[config.mk]
export PLATFORM = ihp-sg13g2
export DESIGN_NAME = mult_acc_stage_flat
export DESIGN_NICKNAME = d
export VERILOG_FILES = /design/src/rtl/mult_pkg.sv /design/src/rtl/mult_acc_stage_if.sv /design/src/rtl/mult_acc_in_stage.sv /design/src/rtl/mult_acc_stage.sv /design/src/flat_wrapper.sv
export SDC_FILE = /design/constraint.sdc
export NUM_CORES = 1
export LEC_CHECK = 0
export BUFFER_PORTS_ARGS = -buffer_cell sg13g2_buf_2
export CAP_MARGIN = 10
export CORE_AREA = 22 22 296 299
export DETAILED_ROUTE_END_ITERATION = 10
export DIE_AREA = 0 0 318 321
export PLACE_DENSITY = 0.85
export SYNTH_ARGS = -nofsm -noshare
export SYNTH_HDL_FRONTEND = slang
export SYNTH_SLANG_ARGS = --single-unit
[constraint.sdc]
create_clock -name clk -period 3.3 [get_ports clk]
set_input_delay 0.33 -clock clk [delete_from_list [all_inputs] [get_ports clk]]
set_output_delay 0.33 -clock clk [all_outputs]
set_load 0.05 [all_outputs]
[src/rtl/mult_pkg.sv]
// Shared widths and FSM encoding for the multiplier accumulate stage.
// Imported by the interface, the input register and the top.
package mult_pkg;

  localparam int PROD_W     = 128;
  localparam int ACC_W_DEF  = 136;
  localparam int CNT_W_DEF  = 9;

  typedef enum logic [1:0] {
    ACC   = 2'd0,
    FLUSH = 2'd1,
    HOLD  = 2'd2
  } acc_state_t;

endpackage

[src/rtl/mult_acc_stage_if.sv]
// Product-in / group-sum-out handshake bundle; master is the producer/consumer side,
// slave is the accumulate stage.
interface mult_acc_stage_if
  import mult_pkg::*;
#(
  parameter int P_W = PROD_W,
  parameter int A_W = ACC_W_DEF,
  parameter int C_W = CNT_W_DEF
);

  logic           in_valid;
  logic           in_ready;
  logic [P_W-1:0] in_data;
  logic           in_last;
  logic           out_valid;
  logic           out_ready;
  logic [A_W-1:0] out_data;
  logic [C_W-1:0] out_count;
  logic           out_ovf;

  modport master (
    output in_valid, in_data, in_last, out_ready,
    input  in_ready, out_valid, out_data, out_count, out_ovf
  );

  modport slave (
    input  in_valid, in_data, in_last, out_ready,
    output in_ready, out_valid, out_data, out_count, out_ovf
  );

endinterface

[src/rtl/mult_acc_in_stage.sv]
// Input register: captures a product and its last flag on every accepted beat.
// One cycle latency; never stalls, acceptance is gated only by the caller's ready.
module mult_acc_in_stage
  import mult_pkg::*;
(
  input  logic              clk,
  input  logic              rst_n,
  input  logic              in_valid,
  input  logic              in_ready,
  input  logic [PROD_W-1:0] in_data,
  input  logic              in_last,
  output logic              accept,
  output logic              s1_valid,
  output logic [PROD_W-1:0] s1_data,
  output logic              s1_last
);

  logic              s1_valid_d, s1_valid_q;
  logic [PROD_W-1:0] s1_data_d,  s1_data_q;
  logic              s1_last_d,  s1_last_q;

  assign accept = in_valid & in_ready;

  always_comb begin
    s1_valid_d = accept;
    s1_data_d  = s1_data_q;
    s1_last_d  = s1_last_q;
    if (accept) begin
      s1_data_d = in_data;
      s1_last_d = in_last;
    end
  end

  always_ff @(posedge clk or negedge rst_n) begin
    if (!rst_n) begin
      s1_valid_q <= 1'b0;
      s1_data_q  <= '0;
      s1_last_q  <= 1'b0;
    end else begin
      s1_valid_q <= s1_valid_d;
      s1_data_q  <= s1_data_d;
      s1_last_q  <= s1_last_d;
    end
  end

  assign s1_valid = s1_valid_q;
  assign s1_data  = s1_data_q;
  assign s1_last  = s1_last_q;

endmodule

[src/rtl/mult_acc_stage.sv]
// Registers multiplier products and sums each IN_LAST-terminated group into a wide accumulator.
// 1 beat/cycle in; result valid two edges after the last beat; input held off until result taken.
module mult_acc_stage
  import mult_pkg::*;
#(
  parameter int ACC_W = ACC_W_DEF,
  parameter int CNT_W = CNT_W_DEF
)(
  input  logic           clk,
  input  logic           rst_n,
  mult_acc_stage_if.slave bus
);

  if (ACC_W < PROD_W) begin : g_bad_acc_w
    $error("ACC_W must be at least PROD_W");
  end

  acc_state_t        state_q;
  logic              in_ready_q;
  logic              out_valid_q;
  logic              accept;
  logic              s1_valid;
  logic              s1_last;
  logic [PROD_W-1:0] s1_data;
  logic              out_hs;

  logic [ACC_W-1:0]  acc_d, acc_q;
  logic [CNT_W-1:0]  cnt_d, cnt_q;
  logic              ovf_d, ovf_q;
  logic [ACC_W:0]    s1_ext;
  logic [ACC_W:0]    sum_w;

  mult_acc_in_stage u_in_stage (
    .clk      (clk),
    .rst_n    (rst_n),
    .in_valid (bus.in_valid),
    .in_ready (in_ready_q),
    .in_data  (bus.in_data),
    .in_last  (bus.in_last),
    .accept   (accept),
    .s1_valid (s1_valid),
    .s1_data  (s1_data),
    .s1_last  (s1_last)
  );

  assign out_hs = out_valid_q & bus.out_ready;

  // One spare bit on the adder holds the carry that feeds the sticky overflow flag.
  assign s1_ext = {{(ACC_W + 1 - PROD_W){1'b0}}, s1_data};
  assign sum_w  = {1'b0, acc_q} + s1_ext;

  always_comb begin
    acc_d = acc_q;
    cnt_d = cnt_q;
    ovf_d = ovf_q;
    if (out_hs) begin
      acc_d = '0;
      cnt_d = '0;
      ovf_d = 1'b0;
    end else if (s1_valid) begin
      acc_d = sum_w[ACC_W-1:0];
      ovf_d = ovf_q | sum_w[ACC_W];
      if (cnt_q != {CNT_W{1'b1}}) begin
        cnt_d = cnt_q + CNT_W'(1);
      end
    end
  end

  always_ff @(posedge clk or negedge rst_n) begin
    if (!rst_n) begin
      acc_q <= '0;
      cnt_q <= '0;
      ovf_q <= 1'b0;
    end else begin
      acc_q <= acc_d;
      cnt_q <= cnt_d;
      ovf_q <= ovf_d;
    end
  end

  // The first HOLD cycle lets the final sum settle before OUT_VALID rises.
  always_ff @(posedge clk or negedge rst_n) begin
    if (!rst_n) begin
      state_q     <= ACC;
      in_ready_q  <= 1'b1;
      out_valid_q <= 1'b0;
    end else begin
      case (state_q)
        ACC: begin
          if (accept && bus.in_last) begin
            state_q    <= FLUSH;
            in_ready_q <= 1'b0;
          end
        end
        FLUSH: begin
          if (s1_valid && s1_last) begin
            state_q <= HOLD;
          end
        end
        HOLD: begin
          if (out_hs) begin
            state_q     <= ACC;
            in_ready_q  <= 1'b1;
            out_valid_q <= 1'b0;
          end else begin
            out_valid_q <= 1'b1;
          end
        end
        default: begin
          state_q     <= ACC;
          in_ready_q  <= 1'b1;
          out_valid_q <= 1'b0;
        end
      endcase
    end
  end

  assign bus.in_ready  = in_ready_q;
  assign bus.out_valid = out_valid_q;
  assign bus.out_data  = acc_q;
  assign bus.out_count = cnt_q;
  assign bus.out_ovf   = ovf_q;

endmodule
[src/flat_wrapper.sv]
// flat-port wrapper written by rule: the top's interface ports become plain ports
module mult_acc_stage_flat import mult_pkg::*;
#(
  parameter int ACC_W = ACC_W_DEF,
  parameter int CNT_W = CNT_W_DEF
)
  (clk, rst_n, bus_in_valid, bus_in_data, bus_in_last, bus_out_ready, bus_in_ready, bus_out_valid, bus_out_data, bus_out_count, bus_out_ovf);
  mult_acc_stage_if bus_i ();
  input  logic clk;
  input  logic rst_n;
  input wire logic [$bits(bus_i.in_valid)-1:0] bus_in_valid;
  input wire logic [$bits(bus_i.in_data)-1:0] bus_in_data;
  input wire logic [$bits(bus_i.in_last)-1:0] bus_in_last;
  input wire logic [$bits(bus_i.out_ready)-1:0] bus_out_ready;
  output wire logic [$bits(bus_i.in_ready)-1:0] bus_in_ready;
  output wire logic [$bits(bus_i.out_valid)-1:0] bus_out_valid;
  output wire logic [$bits(bus_i.out_data)-1:0] bus_out_data;
  output wire logic [$bits(bus_i.out_count)-1:0] bus_out_count;
  output wire logic [$bits(bus_i.out_ovf)-1:0] bus_out_ovf;
  assign bus_i.in_valid = bus_in_valid;
  assign bus_i.in_data = bus_in_data;
  assign bus_i.in_last = bus_in_last;
  assign bus_i.out_ready = bus_out_ready;
  assign bus_in_ready = bus_i.in_ready;
  assign bus_out_valid = bus_i.out_valid;
  assign bus_out_data = bus_i.out_data;
  assign bus_out_count = bus_i.out_count;
  assign bus_out_ovf = bus_i.out_ovf;
  mult_acc_stage #(.ACC_W(ACC_W), .CNT_W(CNT_W)) u_core (.clk(clk), .rst_n(rst_n), .bus(bus_i));
endmodule
==> results.md, run 1 <==
- The floorplan step defined a die boundary enclosing ~100000 sq um.
- For flop-to-flop paths, the worst setup slack is ~0.18 ns.
- The worst min-delay path category is in -> reg.
- Across the routed clock network, the largest skew measured is between 0.01 and 0.015 ns.
- The xor and xnor fraction of the mapped netlist area is 0.135.
- The worst-case setup slack after placement is 0.0762 ns.
- The placed instances occupy a cell area of around 42000 sq um.
- Measured against its own limit, the worst slew margin works out to 0.795.
- The length of the first detailed-routing pass in iterations is 5.
- The peak fanout along the critical path is 8.
- The number of top-level pins is 281.
- The via count of the first global-routing pass is slightly above 20000.
- The global-route congestion overflow total is 0.
- The final hold violation count is 0.
- Dividing the final minimum period by the clock period gives 0.946.
- The cell depth of the worst flop-to-flop path is 16.
- The path type of the worst setup path is reg -> reg.
- The vias per cell is approximately 6.5.
- The residual DRC count is 0.
- The initial antenna violation count is 0.
- Static timing analysis puts the maximum clock frequency at between 300 and 400 MHz.
- The worst path meets setup with around 0.18 ns of slack.
- The peak-usage layer in the global routing report is Metal2.
- The number of max-slew violations in the final report is 0.
- The die span in y is between 300 and 400 um.
- The first-pass GRT wire length is about 140000 um.
- Counting the buffers created by CTS gives between 40 and 50.
- Data on the critical path arrives at its endpoint at ~3.3 ns.
- The shortest clock period the worst path allows after layout is between 3 and 4 ns.
- The total leakage power is about 2.2 uW.
- The total of max-cap violations is 0.
- Once detailed placement completed, the half-perimeter wirelength came to 75700 um.
- After floorplanning, the core was sized to cover around 75000 sq um.
- Across every metal layer, demand over resource in global routing totals 0.116.
- The net total in the final layout is between 3000 and 4000.
- The final wirelength is roughly 93000 um.
- In this run the worst setup path begins at u_core.bus.out_data[19].
- The number of max-fanout violations in the final report is 0.
- The TritonCTS clock tree is done.
- The insertion delay to the later sink of the worst-skew pair is 0.33 ns.
- The number of DRC markers in iteration 0 is 1273.
- The global-route Metal4 utilization is 0.00143.
- The register clock-pin slew on the reported worst setup and hold paths is about 0.03 ns.
- The multiplexer share of the synthesized area is 0.0276.
- The number of placed instances, taps included is 3221.
- In this run the remaining antenna-violating nets after routing total 0.
- The number of flip-flops and latches in the synthesized netlist is 280.
- Relative to the synthesized area, the layout overhead comes to 7.81%.
- At the pin with the least slew margin, the transition time is 0.513 ns.
- Tap insertion was completed with 0 tapcells.
- The maximum number of pins on one net before global-route repair is 9.
- Setup violations remaining at the end of the flow were counted as 0.
- The critical path data required time is 3.49 ns.
- The worst register-to-register path begins at u_core.bus.out_data[19].
- The power consumption is between 10000 and 15000 uW.
- The repair_antennas step left the layout with diodes totalling 0.
- The tree is rooted in a sg13g2_buf_8.
- The synthesized-area fraction occupied by ao, oa, aoi and oai cells is 0.167.
- The worst vdd rail ir drop is 0.00936 V.
- The worst setup path is launched from a flop.
- The number of library cell types mapped by synthesis is 37.
- For this design, the sink count on the clock tree is 280.
- The routability congestion estimate from global placement is approximately 0.55.
- With fillers left out, the area of the finished cells amounts to roughly 44000 sq um.
- In the final layout, the share of cells above drive strength 1 is 0.109.
- The flow ran to the end, and the final reports show no timing, DRC or antenna violations.
- The endpoint identified for the worst register-to-register timing path is u_core.bus.out_data[99].
- The total of warnings raised by yosys is 1.
- Once layout is complete, the cells apart from fillers number between 3000 and 4000.
- The post-detailed-route wirelength per cell is 28.5 um.
- In this run the number of H-tree levels came out at 3.
- The critical path endpoint is u_core.bus.out_data[99].
- Input and output buffers added on the ports amount to 280.
- By area, the combinational part of the netlist is dominated by simple AND/OR/NAND/NOR gates.
- The Metal3 track utilization from global routing is 0.186.
- Of the total synthesized cell area, the portion taken by AND, OR, NAND and NOR gates is 0.239.
- The mapped netlist covers ~41000 sq um.
- The global routing usage on Metal2 is 0.289.
- In this run the deepest clock path goes through 3 buffers.
- Counting every net in the synthesized netlist gives 3206.
- The portion of the post-synthesis area used by sequential elements is 0.336.
- The cell count after synthesis is 3073.
- The die is roughly 320 um wide.
- The number of vias in the routed layout is around 21000.
- The floorplan has 73 rows.
- The initial utilization of the core area, before any placement, comes to 0.541.
- The mean instance size in the synthesized netlist is between 10 and 15 sq um.
- In this run the power density over the cells is 310 nW/um^2.
- The worst setup path is captured at a flop.
[where the power goes]
part           total, uW  switching, uW  internal, uW
clock network       3020           1070          1950
registers           6780            937          5840
logic               3850           2290          1560
[cell type report]
class	instances	area, sq um
Fill cell	4100	31500
Multi-Input combinational cell	2287	23200
Sequential cell	280	13700
Timing Repair Buffer	523	4340
Clock buffer	49	2030
Inverter	136	740
[worst min-delay path by stage]
stage                              start                       endpoint  slack [ns]  cells after the start
3_5_place_dp    u_core.bus.out_data[130]       u_core.bus.out_data[130]        0.29                      2
5_1_grt                  bus_in_data[74]  u_core.u_in_stage.s1_data[74]        0.11                      3
4_1_cts                  bus_in_data[52]  u_core.u_in_stage.s1_data[52]        0.12                      3
6_report                 bus_in_data[52]  u_core.u_in_stage.s1_data[52]        0.16                      3
2_1_floorplan  u_core.u_in_stage.s1_last      u_core.u_in_stage.s1_last        0.30                      1
3_3_place_gp    u_core.bus.out_data[130]       u_core.bus.out_data[130]        0.29                      2
[cells in the final DEF, fill, tap and decap left out, types with 55 or more instances in the layout]
master / n
sg13g2_a221oi_1: 57
sg13g2_o21ai_1: 327
sg13g2_dfrbpq_1: 280
sg13g2_xor2_1: 115
sg13g2_or2_1: 55
sg13g2_nand2_1: 309
sg13g2_mux2_1: 62
sg13g2_buf_2: 285
sg13g2_a21o_1: 56
sg13g2_nor2_1: 365
sg13g2_nand3_1: 110
sg13g2_a21oi_1: 216
sg13g2_xnor2_1: 264
sg13g2_inv_1: 136
sg13g2_buf_1: 236
sg13g2_and2_1: 62
[worst max-delay path, cell delays in order, from the launching register on]
cell             delay, ns
sg13g2_dfrbpq_1       0.26
sg13g2_buf_1          0.17
sg13g2_xnor2_1        0.13
sg13g2_nor4_1         0.19
sg13g2_nand4_1        0.26
sg13g2_or4_1          0.25
sg13g2_o21ai_1        0.20
sg13g2_a221oi_1       0.24
sg13g2_o21ai_1        0.23
sg13g2_a21o_1         0.24
sg13g2_a21oi_2        0.15
sg13g2_o21ai_1        0.19
sg13g2_a221oi_1       0.13
sg13g2_xnor2_1        0.10
sg13g2_nand2_1        0.08
sg13g2_xor2_1         0.11
sg13g2_nor2_1         0.06
[registers in the layout, indices dropped and copies added, names as in the netlist]
name                        flops
u_core.state_q                  2
u_core.bus.out_count            9
u_core.bus.out_ovf              1
u_core.u_in_stage.s1_valid      1
u_core.bus.out_valid            1
u_core.u_in_stage.s1_data     128
u_core.bus.in_ready             1
u_core.bus.out_data           136
u_core.u_in_stage.s1_last       1
[Yosys cell counts]
cell             instances  area, sq um
sg13g2_a21o_1           56          711
sg13g2_a21oi_1         216         1960
sg13g2_a21oi_2           4         58.1
sg13g2_a221oi_1         57          827
sg13g2_a22oi_1          26          282
sg13g2_and2_1           62          562
sg13g2_and3_1           18          229
sg13g2_and4_1            9          131
sg13g2_buf_1           281         2040
sg13g2_buf_16            1         45.4
sg13g2_buf_2            47          426
sg13g2_buf_4            31          450
sg13g2_buf_8            10          236
sg13g2_dfrbpq_1        280        13700
sg13g2_inv_1           136          740
sg13g2_mux2_1           62         1120
sg13g2_nand2_1         309         2240
sg13g2_nand2_2           2         21.8
sg13g2_nand2b_1         39          354
sg13g2_nand3_1         110          998
sg13g2_nand3b_1         17          216
sg13g2_nand4_1          23          250
sg13g2_nor2_1          365         2650
sg13g2_nor2_2            3         32.7
sg13g2_nor2b_1          31          281
sg13g2_nor3_1           54          490
sg13g2_nor3_2            1         16.3
sg13g2_nor4_1           30          327
sg13g2_nor4_2            4         87.1
sg13g2_o21ai_1         327         2970
sg13g2_or2_1            55          499
sg13g2_or2_2             4         43.5
sg13g2_or3_1            17          216
sg13g2_or3_2             1         14.5
sg13g2_or4_1             6         87.1
sg13g2_xnor2_1         264         3830
sg13g2_xor2_1          115         1670
[kinds of logic after synthesis]
logic type / after synthesis
flip-flops: 280
AND/OR/NAND/NOR: 1160
buffers and inverters: 506
XOR/XNOR: 379
multiplexers: 62
AO/OA/AOI/OAI: 686
[per-stage QoR]
stage | utilization | hold slack (ns) | TNS, ns
after detailed placement | 0.555 | 0.295 | 0
final | 0.583 | 0.163 | 0
after global routing | 0.583 | 0.112 | -0.0337
after floorplan | - | 0.299 | 0
after global placement | 0.555 | 0.295 | 0
after CTS | 0.582 | 0.121 | 0
[per-layer routing]
| layer | share of wire | vias to the layer above | routed length (um) |
|---|---|---|---|
| Metal1 | - | 10738 | - |
| Metal2 | 0.50 | 9714 | 47000 |
| Metal3 | 0.45 | 694 | 41800 |
| Metal4 | 0.048 | 11 | 4460 |
| Metal5 | 0.0013 | - | 120 |
[repair_timing]
action / in CTS / in global routing
setup buffers: 0 / 5
endpoints found under the setup margin: 0 / 14
hold buffers: 0 / 0
endpoints found under the hold margin: 0 / 0
resized for setup: 0 / 2
Power figures use the tool's default switching activity.
==> run 2: changes to the inputs <==
ABC_AREA = 1   (was unset)
CORE_AREA = 22 22 275 278   (was 22 22 296 299)
DIE_AREA = 0 0 297 300   (was 0 0 318 321)
PLACE_DENSITY = 0.86   (was 0.85)
==> run 2 against run 1 <==
Against the previous run: the flow now finishes with violations (setup timing); clock skew decreased by 0.0027 ns; final area decreased by 6.8%; worst setup slack got worse by 0.22 ns; flip-flop and latch count unchanged; final cell count decreased by 0.46%.
==> results.md, run 2 <==
- The flow ran to the end, but the final reports show violations.
- The final reports fail on setup timing.
- The count of input and output buffers is 280 (unchanged).
- The cell taking the most area after synthesis is sg13g2_dfrbpq_1.
- The HPWL after detailed placement is 69400 um (-8.4%).
- The final critical-path setup slack was -0.0437 ns (-0.223 ns).
- The number of flip-flops and latches in the synthesized netlist is 280 (unchanged).
- In this run the clock root is driven by a sg13g2_buf_8.
- The number of library cell types mapped by synthesis came to 31 (-16%).
- In the layout the commonest cells are 441 x sg13g2_nor2_1, 375 x sg13g2_inv_1, 356 x sg13g2_a21oi_1.
- The residual DRC count is 0 (unchanged).
- The final worst clock skew is 0.0111 ns (-0.00273 ns).
- The startpoint type of the worst setup path is a flop.
- The via count of the first global-routing pass is 19191 (-6.6%).
- The transition time at the pin with the least slew margin came to 0.653 ns (+0.140 ns).
- The clock net sink count is 280 (unchanged).
- The final hold violation count is 0 (unchanged).
- The number of well taps is 0 (unchanged).
- The number of vias in the routed layout was 20613 (-2.6%).
- The fraction of synthesized cell area taken by the top area cell type is 0.393 (+0.0570).
- The worst hold path belongs to the class in -> reg.
- The combined area of the multi-input logic cells is 18800 sq um (-19%).
- The synthesis-to-finish area growth is 17.6%.
- By count the netlist is led by 441 x sg13g2_nor2_1, 376 x sg13g2_inv_1, 368 x sg13g2_nand2_1.
- The initial cell density of the core is 0.546 (+0.00506).
- The highest cell delay on the worst timing path is 0.20 ns (-0.06 ns).
- The endpoint arrival time on the critical path is 3.53 ns (+0.22 ns).
- Among all stages on the critical path, the largest delay is contributed by sg13g2_dfrbpq_2.
- The count of fill cells added during filler insertion is 3233 (-21%).
- The final period utilization came to 1.01 (+0.0675).
- The length of the first detailed-routing pass in iterations is 5 (unchanged).
- The number of top-level pins is 281 (unchanged).
- The number of buffers created by CTS is 44 (unchanged).
- The mean instance size in the synthesized netlist came to 12.8 sq um (-3.6%).
- The floorplan core area was 63900 sq um (-15%).
- The worst slew margin relative to its limit came to 0.739 (-0.0560).
- The worst setup path is captured at a flop.
- The net count after synthesis came to 2859 (-11%).
- The buffer depth of the longest clock path is 3 (unchanged).
- The cell count after synthesis was 2726 (-11%).
- The setup violation total in the final timing report is 2 (+2).
- The path type of the worst setup path is reg -> reg.
- The number of nets with antenna violations after routing is 0 (unchanged).
- The routability congestion estimate from global placement is 0.573 (+3.4%).
- TritonCTS built the clock tree.
- The diode insertion count for antenna repair is 0 (unchanged).
- The most repeated library cell on the critical path is sg13g2_buf_1.
- The hold buffer count at cts is 0 (unchanged).
- The shortest clock period the worst path allows after layout is 3.34 ns (+0.223 ns).
- Sorting the synthesized cells by area gives the leading types as sg13g2_dfrbpq_1 39%, sg13g2_a21oi_1 9.3%, sg13g2_nor2_1 9.2%, sg13g2_nand2_1 7.7%, sg13g2_mux2_1 6.5%.
- The area occupied by registers is 13700 sq um (about the same).
- The number of placement rows came to 67 (-8.2%).
- The cell area after technology mapping is 34900 sq um (-15%).
- The number of max-slew violations in the final report is 0 (unchanged).
- The worst vdd rail ir drop is 0.0150 V (+60%).
- The power density of the placed cells came to 541 nW/um^2 (+75%).
- The global-route congestion overflow total is 0 (unchanged).
- Setup repair after global routing could not meet its margin everywhere.
- The insertion delay to the later sink of the worst-skew pair is 0.32 ns (about the same).
- The most numerous cell in the Yosys netlist is sg13g2_nor2_1.
- The die span in y is 300 um (-6.5%).
- The initial antenna violation count is 0 (unchanged).
- The first-pass GRT wire length was 127000 um (-10%).
- The total of warnings raised by yosys came to 1 (unchanged).
- The flip-flop count of the largest register after layout is 136 (unchanged).
- The number of DRC markers in iteration 0 is 1340 (+5.3%).
- On the critical path the largest part of the delay comes from buffers and inverters.
- The maximum number of pins on one net before global-route repair came to 9 (unchanged).
- The final core area utilization is 0.642 (+0.0587).
- The post-detailed-route wirelength per cell is 26.7 um (-6.5%).
- The number of max-fanout violations in the final report is 0 (unchanged).
- The vias per cell came to 6.32 (-2.1%).
- The net total in the final layout came to 3390 (-0.44%).
- The most common cell after layout, fill and taps aside is sg13g2_nor2_1.
- The layout cell share with drive strength beyond 1 is 0.158 (+0.0487).
- The total of max-cap violations is 0 (unchanged).
- The buffering stage count on the worst path with inverters included is 37 (+36).
- The most used flip-flop cell after synthesis is sg13g2_dfrbpq_1.
- The total leakage power came to 1.69 uW (-23%).
- The die width is 297 um (-6.6%).
- The full die area is 89100 sq um (-13%).
- The maximum clock frequency is 299 MHz (-6.7%).
- The final wirelength came to 86900 um (-6.9%).
- The depth of the CTS H-tree was 3 (unchanged).
- The register clock-pin slew on the reported worst setup and hold paths came to 0.03 ns (about the same).
- The critical path data required time is 3.49 ns (about the same).
- The power consumption came to 22200 uW (+63%).
- The peak fanout along the critical path is 4 (-4).
- The global-route usage over all layers came to 0.120 (+0.00325).
- The portion of the post-synthesis area used by sequential elements came to 0.393 (+0.0570).
-- run 2: final timing paths --
kind                                   startpoint                             to  slack, ns  cells past startpoint
setup / recovery           u_core.bus.out_data[1]         u_core.bus.out_data[2]      -0.04                     41
hold / removal                      bus_out_ready         u_core.bus.out_data[0]       0.17                      2
setup reg to reg           u_core.bus.out_data[1]         u_core.bus.out_data[2]      -0.04                     41
hold reg to reg            u_core.bus.out_data[0]         u_core.bus.out_data[0]       0.30                      2
max in group asynchronous                   rst_n  u_core.u_in_stage.s1_data[88]       2.01                      5
min in group asynchronous                   rst_n  u_core.u_in_stage.s1_data[97]       0.27                      1
-- run 2: layer usage --
layer / part of all wire / wire length (um) / global-route usage
Metal2: 0.48 / 41600 / 0.292
Metal5: 0.0011 / 95 / 0
Metal3: 0.44 / 37900 / 0.190
Metal4: 0.085 / 7390 / 0.00802
-- run 2: stage by stage --
| step | cell area, sq um | instances | hold WS, ns | TNS (ns) | setup WS [ns] |
|---|---|---|---|---|---|
| floorplan | 34900 | 2726 | 0.277 | 0 | 0.544 |
| global placement | 37900 | 3075 | 0.289 | 0 | 0.343 |
| detailed placement | 37900 | 3075 | 0.290 | 0 | 0.192 |
| CTS | 39900 | 3124 | 0.138 | 0 | 0.169 |
| global route | 41000 | 3260 | 0.129 | -1.72 | -0.249 |
| finish | 41000 | 3260 | 0.171 | -0.0833 | -0.0437 |
-- run 2: layout make-up --
class                      instances  area share
inverter                         380      0.0506
clock buffer                      49      0.0494
timing repair buffer             532       0.107
sequential                       280       0.334
multi-input combinational       2019       0.459
-- run 2: power breakdown --
part / internal, uW / switching (uW)
clock: 1950 / 1040
sequential: 6750 / 939
combinational: 3800 / 7720
total: 12500 / 9700
-- run 2: timing repair --
action	in CTS	in global routing
resized for setup	0	32
hold endpoints to repair	0	0
setup endpoints to repair	0	28
setup buffers	0	136
-- run 2: cells by family (layout without fill, tap and decap cells) --
family,after synthesis,count (layout),share of synthesized area
compound gates,679,679,0.189
flops,280,280,0.393
simple gates,1210,1210,0.281
mux,127,127,0.0661
buf+inv,427,961,0.0702
xor+xnor,3,3,0.00125
==> run 3: changes to the inputs <==
PLACE_DENSITY = 0.88   (was 0.86)
==> run 3 against run 2 <==
Against the previous run: the run now ends clean; wire length down 1.2%; critical path depth down 3; count of clock-buffer cells in the layout unchanged; via count down 2.0%; non-clock buffer count down 82; die area unchanged; final area down 1.6%; clock power about the same; maximum frequency up 7.1%; power down 1.3%; global-route usage up 0.14 points; core utilization down 1.0 points; largest cell class unchanged.
==> results.md, run 3 (synthesis results as in run 2) <==
- The worst hold path startpoint is bus_out_ready.
- The shortest clock period the worst path allows after layout was 3.12 ns (-0.221 ns).
- The routed length on Metal2 was 41900 um (+0.74%).
- The cell sitting at the root of the clock tree is a sg13g2_buf_8.
- The Metal3 wire length is 37100 um (-1.9%).
- The global-route usage over all layers is 0.121 (+0.00140).
- The maximum number of pins on one net before global-route repair was 9 (unchanged).
- The final hold violation count is 0 (unchanged).
- The worst slew margin relative to its limit came to 0.755 (+0.0159).
- The run finished with clean final reports.
- The global routing stage identified its most utilized layer as Metal2.
- The most repeated library cell on the critical path is sg13g2_nand2_2.
- The insertion delay to the later sink of the worst-skew pair was 0.32 ns (about the same).
- The maximum clock frequency is 320 MHz (+7.1%).
- The HPWL after detailed placement was 70200 um (+1.2%).
- The worst hold path stage count came to 2 (unchanged).
- The area occupied by registers came to 13700 sq um (unchanged).
- Tracing the worst setup path back leads to its startpoint at u_core.bus.out_data[1].
- The highest cell delay on the worst timing path is 0.20 ns (about the same).
- The net total in the final layout came to 3308 (-2.4%).
- The number of well taps was 0 (unchanged).
- The TritonCTS clock tree is done.
- The vias per cell was 6.36 (+0.51%).
- The first-pass GRT wire length is 129000 um (+1.2%).
- The power consumption is 21900 uW (-1.3%).
- The setup violation total in the final timing report was 0 (-2).
- The Metal3 track utilization from global routing was 0.187 (-0.00298).
- The synthesis-to-finish area growth is 15.7%.
- The full die area is 89100 sq um (unchanged).
- The global-route Metal4 utilization is 0.00900 (+0.000973).
- The global routing usage on Metal2 came to 0.301 (+0.00924).
- The endpoint arrival time on the critical path is 3.31 ns (-0.22 ns).
- The number of top-level pins came to 281 (unchanged).
- The final period utilization is 0.946 (-0.0669).
- The combined area of the multi-input logic cells came to 18800 sq um (-0.29%).
- Among all stages on the critical path, the largest delay is contributed by sg13g2_dfrbpq_2.
- The residual DRC count was 0 (unchanged).
- The post-detailed-placement cell area is 37900 sq um (about the same).
- The detailed-routed wire length on Metal4 came to 6760 um (-8.5%).
- The count of input and output buffers is 280 (unchanged).
- The die width is 297 um (unchanged).
- The hold buffer count at cts was 0 (unchanged).
- Leaving out fill and tap cells, the most frequent cells in the layout are 441 x sg13g2_nor2_1, 376 x sg13g2_inv_1, 359 x sg13g2_nand2_1.
- The number of placement rows is 67 (unchanged).
- The critical path data required time is 3.49 ns (about the same).
- The endpoint type of the worst setup path is a flop.
- The diode insertion count for antenna repair is 0 (unchanged).
- The final worst clock skew is 0.0114 ns (+0.000286 ns).
- The length of the first detailed-routing pass in iterations came to 5 (unchanged).
- The path type of the worst setup path is reg -> reg.
- The number of buffers created by CTS was 44 (unchanged).
- The launch instance of the worst register-to-register path is u_core.bus.out_data[1].
- The worst setup path is launched from a flop.
- The global-route congestion overflow total was 0 (unchanged).
- The count of fill cells added during filler insertion is 3284 (+1.6%).
- The number of max-slew violations in the final report came to 0 (unchanged).
- The worst vdd rail ir drop came to 0.0104 V (-31%).
- The die span in y came to 300 um (unchanged).
- The routability congestion estimate from global placement is 0.571 (-0.37%).
- The transition time at the pin with the least slew margin came to 0.614 ns (-0.0398 ns).
- The number of nets with antenna violations after routing is 0 (unchanged).
- The total leakage power was 1.73 uW (+2.0%).
- The buffer depth of the longest clock path came to 3 (unchanged).
- The number of DRC markers in iteration 0 is 1381 (+3.1%).
- The total of max-cap violations is 0 (unchanged).
- The via count of the first global-routing pass came to 19162 (-0.15%).
- The peak fanout along the critical path is 4 (unchanged).
- The power density of the placed cells is 543 nW/um^2 (+0.31%).
- The worst min-delay path category is in -> reg.
- The design area came to 40400 sq um (-1.6%).
- The initial cell density of the core is 0.546 (unchanged).
- The final wirelength is 85900 um (-1.2%).
- The number of vias in the routed layout is 20198 (-2.0%).
- The most common cell after layout, fill and taps aside is sg13g2_nor2_1.
- The initial antenna violation count is 0 (unchanged).
- The register clock-pin slew on the reported worst setup and hold paths is 0.03 ns (about the same).
- The post-detailed-route wirelength per cell is 27.0 um (+1.3%).
- The flip-flop count of the largest register after layout is 136 (unchanged).
- The clock net sink count came to 280 (unchanged).
- The floorplan core area came to 63900 sq um (unchanged).
- The number of max-fanout violations in the final report is 0 (unchanged).
- The layout cell share with drive strength beyond 1 came to 0.155 (-0.00285).
- The cell depth of the worst flop-to-flop path was 38 (-7.3%).
- The depth of the CTS H-tree is 3 (unchanged).
run 3: cell types whose count changed in the layout (fill, tap and decap cells not counted), sizes merged:
cell,delta
buf,-82
run 3: where the power goes:
group          total (uW)  internal (uW)  switching (uW)
logic               11200           3650            7580
clock network        3000           1950            1050
registers            7700           6750             948
run 3: critical path, delay by kind of cell, from the launching register on:
family	cells	cell delay (ns)
AOI/OAI and AO/OA	2	0.23
xor gates and xnor gates	1	0.15
buffers and inverters	1	0.11
DFF	1	0.20
and+or+nand+nor	34	2.31
run 3: worst paths after layout:
path	endpoint	slack, ns
worst min register to register	u_core.bus.out_data[0]	0.30
worst max-delay path	u_core.bus.out_ovf	0.18
max in group asynchronous	u_core.u_in_stage.s1_data[47]	2.01
worst max register to register	u_core.bus.out_ovf	0.18
worst min-delay path	u_core.bus.out_data[0]	0.20
min in group asynchronous	u_core.u_in_stage.s1_data[0]	0.29
run 3: what timing repair did:
action | in CTS | in global routing
gates resized for setup | 0 | 11
setup buffers | 0 | 59
setup endpoints to repair | 0 | 30
run 3: final cells by class:
type,count,share of cell area
sequential,280,0.340
inverter,380,0.0514
timing repair buffer,450,0.0940
multi-input combinational,2019,0.465
clock buffer,49,0.0502
run 3: metrics by stage:
step	utilization	std cells	hold slack [ns]	worst slack, ns	TNS, ns
final	0.632	3178	0.198	0.177	0
after global routing	0.632	3178	0.146	-0.0445	-0.437
after CTS	0.625	3120	0.172	0.142	0
after detailed placement	0.593	3071	0.305	0.165	0
after global placement	0.593	3071	0.292	0.316	0
after floorplan	-	2726	0.277	0.544	0
run 3: per-layer routing:
metal / vias to the layer above / share of wire
Metal5: - / 0.00089
Metal4: 14 / 0.079
Metal3: 1003 / 0.43
Metal2: 9233 / 0.49
Metal1: 9948 / -
